<file path="src/rtl/fetch_queue.sv">
// Prefetch FIFO between fetch and decode: stores {PC, instruction} pairs with a
// valid/ready head, full-stall, and flush. Optional same-cycle bypass: FETCH_QUEUE_BYPASS_EN.
module fetch_queue #(
  parameter int DEPTH   = 4,
  parameter int INSTR_W = 9,
  parameter int PC_W    = 8
) (
  input  logic                     clock,
  input  logic                     reset,
  input  logic                     in_valid,
  input  logic [PC_W-1:0]          in_pc,
  input  logic [INSTR_W-1:0]       in_instr,
  input  logic                     flush,
  input  logic                     out_ready,
  output logic                     out_valid,
  output logic [PC_W-1:0]          out_pc,
  output logic [INSTR_W-1:0]       out_instr,
  output logic                     stall,
  output logic [$clog2(DEPTH):0]   count
);

  localparam int AW = $clog2(DEPTH);
  localparam int CW = AW + 1;

  logic [AW-1:0]      wr_ptr_q, wr_ptr_d;
  logic [AW-1:0]      rd_ptr_q, rd_ptr_d;
  logic [CW-1:0]      count_q, count_d;
  logic [PC_W-1:0]    pc_mem_q    [DEPTH];
  logic [PC_W-1:0]    pc_mem_d    [DEPTH];
  logic [INSTR_W-1:0] instr_mem_q [DEPTH];
  logic [INSTR_W-1:0] instr_mem_d [DEPTH];
  logic [DEPTH-1:0]   wr_en;

  logic not_empty;
  logic full;
  logic bypass_active;
  logic bypass_take;
  logic pop;
  logic push;

  always_comb begin
    not_empty = (count_q != '0);
    full      = (count_q == CW'(DEPTH));
`ifdef FETCH_QUEUE_BYPASS_EN
    bypass_active = ~not_empty & in_valid & ~flush;
`else
    bypass_active = 1'b0;
`endif
    // A bypassed entry that decode takes immediately never touches storage.
    bypass_take = bypass_active & out_ready;
    pop         = not_empty & out_ready & ~flush;
    push        = in_valid & ~flush & (~full | pop) & ~bypass_take;
  end

  always_comb begin
    if (flush) begin
      count_d  = '0;
      wr_ptr_d = '0;
      rd_ptr_d = '0;
    end else begin
      count_d  = count_q + CW'(push) - CW'(pop);
      wr_ptr_d = wr_ptr_q + AW'(push);
      rd_ptr_d = rd_ptr_q + AW'(pop);
    end
  end

  genvar gi;
  generate
    for (gi = 0; gi < DEPTH; gi++) begin : g_entry
      assign wr_en[gi] = push & (wr_ptr_q == AW'(gi));

      always_comb begin
        pc_mem_d[gi]    = pc_mem_q[gi];
        instr_mem_d[gi] = instr_mem_q[gi];
        if (wr_en[gi]) begin
          pc_mem_d[gi]    = in_pc;
          instr_mem_d[gi] = in_instr;
        end
      end

      always_ff @(posedge clock or posedge reset) begin
        if (reset) begin
          pc_mem_q[gi]    <= '0;
          instr_mem_q[gi] <= '0;
        end else begin
          pc_mem_q[gi]    <= pc_mem_d[gi];
          instr_mem_q[gi] <= instr_mem_d[gi];
        end
      end
    end
  endgenerate

  always_ff @(posedge clock or posedge reset) begin
    if (reset) begin
      count_q  <= '0;
      wr_ptr_q <= '0;
      rd_ptr_q <= '0;
    end else begin
      count_q  <= count_d;
      wr_ptr_q <= wr_ptr_d;
      rd_ptr_q <= rd_ptr_d;
    end
  end

  // Head data is forced to zero when nothing is presented.
  always_comb begin
    out_valid = not_empty | bypass_active;
    out_pc    = '0;
    out_instr = '0;
    if (not_empty) begin
      out_pc    = pc_mem_q[rd_ptr_q];
      out_instr = instr_mem_q[rd_ptr_q];
    end else if (bypass_active) begin
      out_pc    = in_pc;
      out_instr = in_instr;
    end
    stall = full;
    count = count_q;
  end

endmodule

</file>
<file path="config.mk">
export PLATFORM = asap7
export DESIGN_NAME = fetch_queue
export DESIGN_NICKNAME = d
export VERILOG_FILES = /design/src/rtl/fetch_queue.sv
export SDC_FILE = /design/constraint.sdc
export NUM_CORES = 1
export LEC_CHECK = 0
export ABC_AREA = 1
export ABC_CLOCK_PERIOD_IN_PS = 676
export BUFFER_PORTS_ARGS = -buffer_cell BUFx2_ASAP7_75t_R
export CELL_PAD_IN_SITES_DETAIL_PLACEMENT = 0
export CELL_PAD_IN_SITES_GLOBAL_PLACEMENT = 1
export CORE_ASPECT_RATIO = 1.1
export CORE_MARGIN = 1
export CORE_UTILIZATION = 52
export CORNER = BC
export CTS_BUF_LIST = BUFx8_ASAP7_75t_R BUFx16f_ASAP7_75t_R
export DETAILED_ROUTE_END_ITERATION = 6
export GPL_TIMING_DRIVEN = 0
export HOLD_SLACK_MARGIN = 12.0
export PLACE_DENSITY = 0.86
export SYNTH_ARGS = -nofsm -noshare
export SYNTH_HDL_FRONTEND = slang
export SYNTH_SLANG_ARGS = --single-unit
</file>
<file path="constraint.sdc">
# times in ps, capacitances in fF
create_clock -name clock -period 676 [get_ports clock]
set_input_delay 135.2 -clock clock [delete_from_list [all_inputs] [get_ports clock]]
set_output_delay 135.2 -clock clock [all_outputs]
set_load 1 [all_outputs]
</file>
# [After elaboration in Yosys (flattened, before gate mapping)]
# Index checks and enable logic that the tools add are counted.
[totals] reg_bits=75 in_bits=22 out_inout_bits=22 wordCells=45
[classes] add_sub_neg=4 magnitude_cmp=1 n_eq_ne=4 mux=11 bitwise=12 reduce_logical=2
[ops] op="$mux 9" n=3
[ops] op="$mux 8" n=3
[ops] op="$bmux 9 s2" n=1
[ops] op="$bmux 8 s2" n=1
[ops] op="$and 1x1->1" n=8
[ops] op="$add 2x1->2" n=2
[ops] op="$eq 2x2->1 const B" n=2
[ops] op="$mux 2" n=2
[ops] op="$add 3x1->3" n=1
[ops] op="$eq 3x3->1 const B" n=1
[ops] op="$ge 3x3->1 const B" n=1
[ops] op="$mux 3" n=1
[ops] op="$not 2->3" n=1
[ops] op="$reduce_bool 3->1" n=1
[ops] op="$sub 3x1->3" n=1
[ops] op="$eq 2x1->1 const B" n=1
[ops] op="$logic_not 2->1" n=1
[ops] op="$not 1->1" n=2
[ops] op="$or 1x1->1" n=1

# [Logic depth before layout (Yosys ltp)]
# Gate-level depths: netlist of run 1.
[logic_depth] word_depth=8 depth_mapped=12 depth_no_buf=11

# [Worst setup path after synthesis of run 1]
# OpenSTA, ideal clock, no wires.
[synth_timing] path_type="input port to flip-flop" from="input port flush" to="register count_q[2], in the netlist count[2]" setup_time_ps=14.7 arrival_ps=288.1 t_required_ps=661.3 path_slack_ps=373.3 cell_stages=12 n_path_buf=1 cell_sequence="BUFx4f -> INVx3 -> NAND2x2 -> AOI211x1 -> INVx1 -> NAND2x1 -> NOR2x1 -> FAx1 -> INVx1 -> NAND2x1 -> AND2x2 -> OA21x2"
[synth_between] elab_chain_cells=7 word_cells_on_any_way=8 cone_classes="add/sub (2); mux (1); bitwise (5)"
[synth_lines] element="from (decl)" line_no="13" text="input logic flush,"
[synth_lines] element="$not 1->1" line_no="51, 52"
[synth_lines] element="$and 1x1->1" line_no="51" text="pop = not_empty & out_ready & ~flush;"
[synth_lines] element="$or 1x1->1" line_no="52" text="push = in_valid & ~flush & (~full | pop) & ~bypass_take;"
[synth_lines] element="$and 1x1->1" line_no="52"
[synth_lines] element="$add 3x1->3" line_no="61" text="count_d = count_q + CW'(push) - CW'(pop);"
[synth_lines] element="$sub 3x1->3" line_no="61"
[synth_lines] element="$mux 3 *" line_no="56" text="if (flush) begin"
[synth_lines] element="net count_d[2]" line_no="27" text="logic [CW-1:0] count_q, count_d;"
[synth_lines] element="to (signal assigned)" line_no="99" text="count_q <= count_d;"
[synth_lines] element="to (decl)" line_no="27"
# Mark *: on every way through the listed nets, which the timed path passes. The rest lies on a longest branch.
# A chain may end at the register's enable or synchronous reset.

# [Final worst setup path of run 1]
[layout_timing] from="register count_q[0], in the netlist count[0]" to="output port out_instr[6]"
[layout_between] elab_chain_cells=2
[layout_lines] element="$reduce_bool 3->1" line_no="42" text="not_empty = (count_q != '0);"
[layout_lines] element="$mux 9" line_no="110" text="if (not_empty) begin"
[layout_lines] element="to (decl)" line_no="17" text="output logic [INSTR_W-1:0] out_instr,"
# No other way between the ends.

==> impl_results.md, run 1 <==
* Status: finished clean
* Gr ovfl total at 0
* Tot GR Track Use at 10.22%
* Syn-to-layout area delta at 19.31%
* # rows at 41
* Mapped cell area at 60.11 sq um
* Routed WL at 1306 um
* Share of post-route cells with drive strength above 1 at 24.69%
* Largest net degree at the start of global routing at 33
* CP Class: flop to output port
* Slew Limit Fails at 0
* Clock power frac at 22.5%
* Drt drc at 0
* Max Cap Viol at 0
* Setup crit start kind: flop
* Worst setup EP type: output port
* Worst EP arrival at 241 ps
* Port bufs at 42
* Total CTS buffers at 9
* DR pass1 iterations at 3
* Worst Max-Slew Pin Slew at 86.09 ps
* Pint at 0.4045 mW
* Period utilisation layout at 55.62%
* Tightest Hold Check Type: flop to flop
* Core Area at 113.0 sq um
* H-Tree Depth at 3
* Clk Latency, worst-skew pair at 41 ps
* CTS tree: done
* Die Span Y at 13.28 um
* Fin worst setup slack at 300.0 ps
* Root Buffer: BUFx8
* Clock slew at reported path FFs at 12 ps
* Cts repair resizes at 0
* Hpwl dp at 873.5 um
* First-pass GRT wire length at 2075 um
* Combinational power share at 39.8%
* Wire per inst at 2.037 um
* Setup bufs post-CTS at 0
* Post-CTS Hold Fix Bufs at 0
* Fin util at 63.48%
* Die W at 12.25 um
* 1st-iter DRT viols at 86
* Final ANT Viol Nets at 0
* Max VDD drop at 3.130 mV
* Final nets at 578
* Setup Skew at 2.499 ps
* Max clock buf depth at 2
* Most common cell in the synthesized netlist: DFFASRHQNx1
* RSZ-0062 raised after global routing: no
* Vias in the first global route at 4050
* Setup tns final at 0 ps
* Clock sinks at 75
* Synthesized instance count at 426
* Power, Total at 0.6235 mW
* Hold Vio Cnt, Final at 0
* Synth top area share at 47.30%
* Routability cong. at 0.5395
* Post-place setup slack at 347.4 ps
* Relative slew slack at 73.10%
* Via density at 6.520
* Synth top area cells: DFFASRHQNx1, NAND2x1, AO21x1
* Setup violations, final at 0
* Crit-path max FO at 10
* Psw at 0.2190 mW
* Via count at 4179
* ANT cells at 0
* PwrDens at 8694 nW/um^2
* Req. time, crit path at 541 ps
* Leakage at 35.82 nW
* FMAX at 2660 MHz
* FFs w/ async S/R, synth at 100.0%
* Io pins at 44
* Die area at 162.6 sq um
* Syn Area/Cell at 0.1411 sq um
* Sequential area share after synthesis at 47.30%
* Post-DP Area at 69.46 sq um
* Cell taking the most area after synthesis: DFFASRHQNx1
* Starting Density at 53.21%
* Yosys reg bits at 75
* Register share of total power at 37.7%
* Sw Ratio at 35.13%
* Dominant synthesized flop cell: DFFASRHQNx1
* Synth cell count leaders: DFFASRHQNx1, NAND2x1, AO21x1, INVx1
* Ys Warns at 1
* Min Tclk post-route at 376.0 ps
* Netlist cell types at 25
* Fin area at 71.72 sq um
path summary, 6_finish.rpt:
check,to,slack [ps],from,cells past startpoint
worst max-delay path,out_instr[6],300,count[0],5
worst min-delay path,instr_mem_q[9],48,instr_mem_q[9],2
worst max register to register,count[2],440,count[1],10
worst min register to register,instr_mem_q[9],48,instr_mem_q[9],2
max in group asynchronous,instr_mem_q[25],504,reset,3
min in group asynchronous,instr_mem_q[14],110,reset,2
cell usage in the layout (no fill, tap or decap):
cell type and count:
NAND2x2 4, BUFx4f 1, BUFx2 54, BUFx8 12, NOR2x2 2, AND2x2 4, INVx3 1, NOR3x2 1
NAND2x1 73, OA21x2 38, NOR3x1 1, TIEHIx1 75, FAx1 1, DFFASRHQNx1 75, BUFx6f 8, NOR2x1 6
AOI211x1 1, AND3x1 2, AOI21x1 18, BUFx16f 2, XNOR2x2 1, INVx1 63, NAND3x2 2, BUFx3 4
AO21x1 68, INVx2 4, OAI21x1 38
area by class of cell:
class / count / area [sq um]
Multi-Input combinational cell: 260 / 26.24
Inverter: 65 / 2.901
Sequential cell: 75 / 28.43
Clock inverter: 3 / 0.1604
Clock buffer: 12 / 2.100
Tie cell: 75 / 3.281
Tap cell: 82 / 2.391
Fill cell: 635 / 41.26
Buffer: 25 / 2.508
Timing Repair Buffer: 44 / 3.703
sequential cells by signal, indices dropped and copies added, names as in the netlist:
register,flops
count,3
instr_mem_q,36
pc_mem_q,32
rd_ptr_q,2
wr_ptr_q,2
kinds of logic after synthesis:
family,after synthesis,share of synthesized area (%)
fa+ha+maj,1,0.3396
simple gates,95,15.55
compound gates,163,27.50
buf+inv,90,8.974
other cells,1,0.07276
flops,75,47.30
xor+xnor,1,0.2668
metrics by stage:
step / hold WS (ps) / std cells
floorplan: 46.04 / 500
global placement: 47.42 / 624
detailed placement: 47.40 / 626
CTS: 47.99 / 641
global route: 49.35 / 641
finish: 48.17 / 641
critical path: stages (launching register included):
cell and delay, ps:
DFFASRHQNx1 61, NAND2x2 29, NOR2x2 28, BUFx2 37, AOI21x1 17, BUFx2 17
routing by layer:
metal,global-route usage [%],up-vias,wire [um]
M7,0,-,0
M6,0,0,0
M5,3.419,0,39
M4,2.552,41,136
M3,20.91,258,660
M2,23.24,2343,469
M1,-,1537,-
power by group through the flow:
| stage | Sequential (mW) | Combinational, mW | Clock, mW |
|---|---|---|---|
| after floorplan | 0.235 | 0.195 | 0 |
| after global placement | 0.238 | 0.243 | 0 |
| after detailed placement | 0.238 | 0.248 | 0 |
| after CTS | 0.235 | 0.249 | 0.141 |
| after global routing | 0.237 | 0.261 | 0.146 |
| final | 0.235 | 0.248 | 0.141 |
No activity file was read; power rests on OpenSTA's default activity.
==> inputs of run 2 (changes only) <==
- ABC_AREA: 1 -> 0
- ABC_CLOCK_PERIOD_IN_PS: 676 -> 385
- CORE_UTILIZATION: 52 -> 49
- PLACE_DENSITY: 0.86 -> 0.81
- clock period: 676 -> 385 ps (I/O delays scaled with it)
==> run 2 against run 1 <==
Compared with the run above:
- via count rose by 13%
- largest cell class unchanged
- cell count is 2.5% higher
- worst hold slack worse by 8.6 ps
- area after synthesis increased by 4.4%
- non-clock buffer count increased by 20
- critical endpoint is now out_pc[6]
- synthesized cell count grew 2.8%
- clock skew fell by 0.44 ps
- register-to-register slack got worse by 320 ps
- sequential cell count unchanged
==> impl_results.md, run 2 <==
* Power, Total at 1.210 mW (+94%)
* Gr ovfl total at 0 (unchanged)
* Wire per inst at 2.306 um (+13%)
* Status: finished clean
* Leakage at 39.65 nW (+11%)
* Worst path most repeated cell: BUFx2
* Post-DP Area at 71.88 sq um (+3.5%)
* Setup tns final at 0 ps (unchanged)
* CP Class: flop to output port
* Yosys reg bits at 75 (unchanged)
* Die W at 12.79 um (+4.4%)
* Synth top area share at 45.32% (-2.0 points)
* Ys Warns at 1 (unchanged)
* R2r setup slk at 121 ps (-320 ps)
* # rows at 43 (+4.9%)
* Clock sinks at 75 (unchanged)
* Hpwl dp at 1072 um (+23%)
* Final nets at 589 (+1.9%)
* Critical Path Slowest Stage Cell: DFFASRHQNx1
* Final ANT Viol Nets at 0 (unchanged)
* Most flops, register: instr_mem_q
* Drt drc at 0 (unchanged)
* Worst EP arrival at 223 ps (-18 ps)
* Slew Limit Fails at 0 (unchanged)
* Die area at 177.3 sq um (+9.0%)
* Fin area at 74.14 sq um (+3.4%)
* FFs w/ async S/R, synth at 100.0% (unchanged)
* Min Tclk post-route at 300.2 ps
* Cts repair resizes at 0 (unchanged)
* Syn-to-layout area delta at 18.17%
* Cell taking the most area after synthesis: DFFASRHQNx1
* Hold Vio Cnt, Final at 0 (unchanged)
* Relative slew slack at 59.92% (-13 points)
* 1st-iter DRT viols at 104 (+21%)
* Period utilisation layout at 77.96%
* CTS tree: done
* Tightest Hold Check Type: flop to flop
* Setup violations, final at 0 (unchanged)
* Netlist cell types at 28 (+12%)
* CP top delay family: buffers and inverters
* Synth cell count leaders: DFFASRHQNx1, INVx1, AND4x1, AOI21x1
* Max Cap Viol at 0 (unchanged)
* Most frequent cells in the layout: BUFx2, DFFASRHQNx1, TIEHIx1, INVx1
* Setup Skew at 2.054 ps (-0.4448 ps)
* Routability cong. at 0.6007 (+11%)
* H-Tree Depth at 3 (unchanged)
* Synth top area cells: DFFASRHQNx1, AOI21x1, AND4x1
* Via count at 4743 (+13%)
* ANT cells at 0 (unchanged)
* Total CTS buffers at 9 (unchanged)
* Max stage delay on crit path at 51 ps (-10 ps)
* Max clock buf depth at 2 (unchanged)
* PwrDens at 16320 nW/um^2 (+88%)
* Clk Latency, worst-skew pair at 41 ps (about the same)
* Req. time, crit path at 308 ps (-233 ps)
* Commonest non-fill, non-tap cell in the layout: BUFx2
* Routed WL at 1515 um (+16%)
* Mapped cell area at 62.74 sq um (+4.4%)
* Setup bufs post-CTS at 0 (unchanged)
* Setup crit start kind: flop
* FMAX at 3332 MHz
* Tot GR Track Use at 10.62% (+0.40 points)
* RSZ-0062 raised after global routing: no
* Syn Area/Cell at 0.1432 sq um (+1.5%)
* Io pins at 44 (unchanged)
* Synthesized instance count at 438 (+2.8%)
* Sequential area share after synthesis at 45.32% (-2.0 points)
* DR pass1 iterations at 4 (+1)
* Root Buffer: BUFx8
* Most common cell in the synthesized netlist: DFFASRHQNx1
* Vias in the first global route at 4348 (+7.4%)
* Crit-path max FO at 10 (unchanged)
* Worst setup EP type: output port
* Largest register FFs at 36 (unchanged)
* Dominant synthesized flop cell: DFFASRHQNx1
* Die Span Y at 13.87 um (+4.5%)
* Max VDD drop at 7.012 mV (+120%)
* Starting Density at 50.29% (-2.9 points)
* Core Area at 124.8 sq um (+10%)
* Port bufs at 42 (unchanged)
* First-pass GRT wire length at 2308 um (+11%)
* Share of post-route cells with drive strength above 1 at 32.75% (+8.1 points)
* CP Cell Sequence: BUFx6f, NAND3x1, BUFx2, OA21x2, BUFx2
* Post-CTS Hold Fix Bufs at 0 (unchanged)
* WP buf/inv at 3 (+1)
* Worst Max-Slew Pin Slew at 128.3 ps (+42.16 ps)
* Largest net degree at the start of global routing at 43 (+30%)
* Clock slew at reported path FFs at 13 ps (about the same)
* Via density at 7.219 (+11%)
==> run 2: changes by cell type in the layout (fill, tap and decap cells not counted), sizes merged, moves of 33 or more <==
cell | before | now
OA211 | 0 | 36
NAND2 | 77 | 36
OAI21 | 38 | 1
AO21 | 68 | 1
AND4 | 0 | 51
AOI21 | 18 | 51
==> run 2: worst paths after layout <==
path / end / start / cells after the start
max: out_pc[6] / count[1] / 5
min: instr_mem_q[19] / instr_mem_q[19] / 1
max reg2reg: count[2] / count[1] / 8
min reg2reg: instr_mem_q[19] / instr_mem_q[19] / 1
max in group asynchronous: instr_mem_q[3] / reset / 3
min in group asynchronous: count[0] / reset / 2
==> run 2: power breakdown <==
part | switching, mW | leakage, nW | internal, mW
logic | 0.248 | 28.9 | 0.260
registers | 0.0698 | 8.88 | 0.390
clock network | 0.109 | 1.89 | 0.134
==> run 2: routing by layer <==
| metal | track usage [%] | wire length, um |
|---|---|---|
| M2 | 24.52 | 518 |
| M3 | 21.47 | 763 |
| M4 | 2.328 | 180 |
| M5 | 3.780 | 53 |
| M6 | 0 | 0 |
| M7 | 0 | 0 |
==> run 2: area by class of cell <==
class | instances | area, sq um
fillers | 729 | 50.62
clock buffers | 11 | 1.925
plain buffers | 46 | 4.228
inverters | 62 | 2.726
multi-input cells | 254 | 27.32
well taps | 86 | 2.508
repair buffers | 43 | 3.383
clock inverters | 5 | 0.3353
flip-flops and latches | 75 | 28.43
tie cells | 75 | 3.281
==> run 2: logic make-up after synthesis <==
family	Yosys count	share of synthesized area, %
compound gates	127	23.19
simple gates	121	18.75
buf+inv	108	11.06
flops	75	45.32
xor+xnor	5	1.278
fa+ha+maj	1	0.3254
other cells	1	0.06972
==> run 2: per-stage QoR <==
stage | util [%] | std cells | worst slack, ps | hold WS (ps)
4_1_cts | 59.43 | 657 | 82.86 | 39.68
5_1_grt | 59.43 | 657 | 74.89 | 40.20
6_report | 59.43 | 657 | 84.84 | 39.55
2_1_floorplan | - | 512 | 145.2 | 38.12
3_3_place_gp | 57.34 | 640 | 119.2 | 39.05
3_5_place_dp | 57.61 | 641 | 119.7 | 39.43
==> run 2: worst register-to-register path, stage by stage, from the launching register on <==
cell	delay, ps
DFFASRHQNx1	51
BUFx6f	21
NAND3x1	40
NAND2x1	27
OR3x1	30
FAx1	21
XNOR2x2	29
XNOR2x2	20
AND2x2	14
==> inputs of run 3 (changes only) <==
- ABC_AREA: 0 -> 1
- ABC_CLOCK_PERIOD_IN_PS: 385 -> 250
- CORE_UTILIZATION: 49 -> 44
- PLACE_DENSITY: 0.81 -> 0.78
- clock period: 385 -> 250 ps (I/O delays scaled with it)
==> run 3 against run 2 <==
Compared with the run above:
- cell area fell by 1.9%
- sequential cell count did not move
- setup slack got worse by 80 ps
- via count fell by 12%
- die area rose by 5.7%
- clock power rose by 49%
- highest routed layer unchanged
==> impl_results.md, run 3 (same netlist as run 1, synthesis figures left out) <==
* M3 Wirelength at 644 um (-16%)
* Clk Latency, worst-skew pair at 40 ps (about the same)
* Port bufs at 42 (unchanged)
* Root Buffer: BUFx8
* Min Tclk post-route at 245.6 ps
* Via density at 6.409 (-11%)
* Uppermost layer routed: M5
* Vias in the first global route at 3990 (-8.2%)
* Clock slew at reported path FFs at 11 ps (-2 ps)
* Setup tns final at 0 ps (unchanged)
* CP Class: flop to output port
* Hpwl dp at 890.6 um (-17%)
* Post-DP Area at 69.69 sq um (-3.0%)
* Setup crit start kind: flop
* Relative slew slack at 69.70% (+9.8 points)
* Most flops, register: instr_mem_q
* Placed insts at 634 (-1.1%)
* Max clock buf depth at 2 (unchanged)
* CTS tree: done
* Leakage at 37.06 nW (-6.5%)
* Most frequent cells in the layout: DFFASRHQNx1, TIEHIx1, NAND2x1, AO21x1, INVx1
* Req. time, crit path at 200 ps (-108 ps)
* Die area at 187.4 sq um (+5.7%)
* ANT cells at 0 (unchanged)
* Max Cap Viol at 0 (unchanged)
* H-Tree Depth at 3 (unchanged)
* Critical Path Slowest Stage Cell: DFFASRHQNx1
* Fin cells at 653 (-0.61%)
* Syn-to-layout area delta at 20.96%
* Crit-path max FO at 10 (unchanged)
* Wl on M2 at 504 um (-2.7%)
* Worst EP arrival at 196 ps (-28 ps)
* Starting Density at 44.69% (-5.6 points)
* Status: finished clean
* Worst path most repeated cell: AO21x1
* Fin area at 72.71 sq um (-1.9%)
* Largest net degree at the start of global routing at 29 (-33%)
* Final nets at 582 (-1.2%)
* Routability cong. at 0.5442 (-9.4%)
* Worst Max-Slew Pin Slew at 96.98 ps (-31.27 ps)
* Die W at 13.14 um (+2.8%)
* Die Span Y at 14.26 um (+2.8%)
* Max VDD drop at 7.656 mV (+9.2%)
* Io pins at 44 (unchanged)
* First-pass GRT wire length at 2052 um (-11%)
* Core Area at 134.5 sq um (+7.8%)
* Tot GR Track Use at 8.653% (-2.0 points)
* Share of post-route cells with drive strength above 1 at 25.40% (-7.3 points)
* Clock sinks at 75 (unchanged)
* Setup Skew at 2.022 ps (-0.03255 ps)
* R2r setup slk at 28 ps (-93 ps)
* Max stage delay on crit path at 42 ps (-9 ps)
* Setup violations, final at 0 (unchanged)
* Final ANT Viol Nets at 0 (unchanged)
* Slew Limit Fails at 0 (unchanged)
* Power, Total at 1.685 mW (+39%)
* Tightest Hold Check Type: primary input to flop
* DR WL M4 at 133 um (-26%)
* RSZ-0062 raised after global routing: no
* Via count at 4185 (-12%)
* Wire per inst at 2.011 um (-13%)
* Fillers at 746 (+2.3%)
* Gr ovfl total at 0 (unchanged)
* Drt drc at 0 (unchanged)
* Worst setup EP type: output port
* FMAX at 4072 MHz
* Largest register FFs at 36 (unchanged)
* Hold Vio Cnt, Final at 0 (unchanged)
* DR pass1 iterations at 4 (unchanged)
* PwrDens at 23170 nW/um^2 (+42%)
* Period utilisation layout at 98.23%
* Total CTS buffers at 9 (unchanged)
* CP Cell Sequence: BUFx6f, INVx3, BUFx4f, AO21x1, AO21x1, AOI21x1, BUFx2
* Fin util at 54.06% (-5.4 points)
* Routed WL at 1313 um (-13%)
* # rows at 45 (+4.7%)
* 1st-iter DRT viols at 85 (-18%)
[run 3: changes by cell type in the layout (fill, tap and decap cells not counted), moves of 5 or more]
cell / previous run / this run
NAND2x1: 36 / 73
OR3x1: 8 / 0
BUFx2: 76 / 47
AOI21x1: 51 / 18
AND4x1: 51 / 0
BUFx6f: 6 / 13
AO21x1: 1 / 68
NOR2x1: 1 / 6
OAI21x1: 1 / 38
OR4x1: 17 / 0
OA211x2: 36 / 0
[run 3: worst paths after layout]
path                                      start  depth (start not counted)               to
worst min-delay path                      flush                          2      wr_ptr_q[1]
max in group asynchronous                 reset                          3  instr_mem_q[20]
worst max-delay path                rd_ptr_q[1]                          7        out_pc[6]
worst max register to register         count[2]                         11         count[2]
min in group asynchronous                 reset                          2  instr_mem_q[14]
worst min register to register  instr_mem_q[10]                          2  instr_mem_q[10]
[run 3: repair_timing]
action,in CTS,in global routing
setup buffers,3,0
resized for setup,15,9
setup endpoints to repair,18,11
gates cloned,0,1
hold buffers,0,0
endpoints found under the hold margin,0,0
[run 3: area by class of cell]
class / instances / area (sq um) / area share, %
Tie cell: 75 / 3.281 / 4.512
Tap cell: 90 / 2.624 / 3.609
Inverter: 65 / 2.974 / 4.091
Clock inverter: 4 / 0.2187 / 0.3008
Multi-Input combinational cell: 260 / 26.24 / 36.09
Sequential cell: 75 / 28.43 / 39.10
Clock buffer: 11 / 1.925 / 2.647
Timing Repair Buffer: 48 / 4.082 / 5.615
Buffer: 25 / 2.931 / 4.030
[run 3: layer usage]
metal / global-route usage [%] / up-vias
M3: 17.11 / 244
M1: - / 1545
M4: 3.096 / 32
M5: 2.289 / 0
M6: 0 / 0
M7: 0 / -
M2: 19.77 / 2364
[run 3: report_power, final]
group	internal, mW	total [mW]	switching, mW
sequential	0.552	0.630	0.0778
combinational	0.338	0.692	0.354
clock	0.203	0.363	0.160
total	1.09	1.68	0.592
[run 3: critical path: cells and delay by family (launching register included)]
| family | cells | cell delay, ps |
|---|---|---|
| compound gates | 3 | 43 |
| buf+inv | 4 | 67 |
| flops | 1 | 42 |
[run 3: per-stage QoR]
step | hold WS (ps) | setup slack (ps)
floorplan | 46.04 | 28.24
global placement | 47.38 | 6.664
detailed placement | 47.67 | 6.203
CTS | 17.81 | 0.5098
global route | 17.68 | 0.1268
finish | 18.70 | 4.430
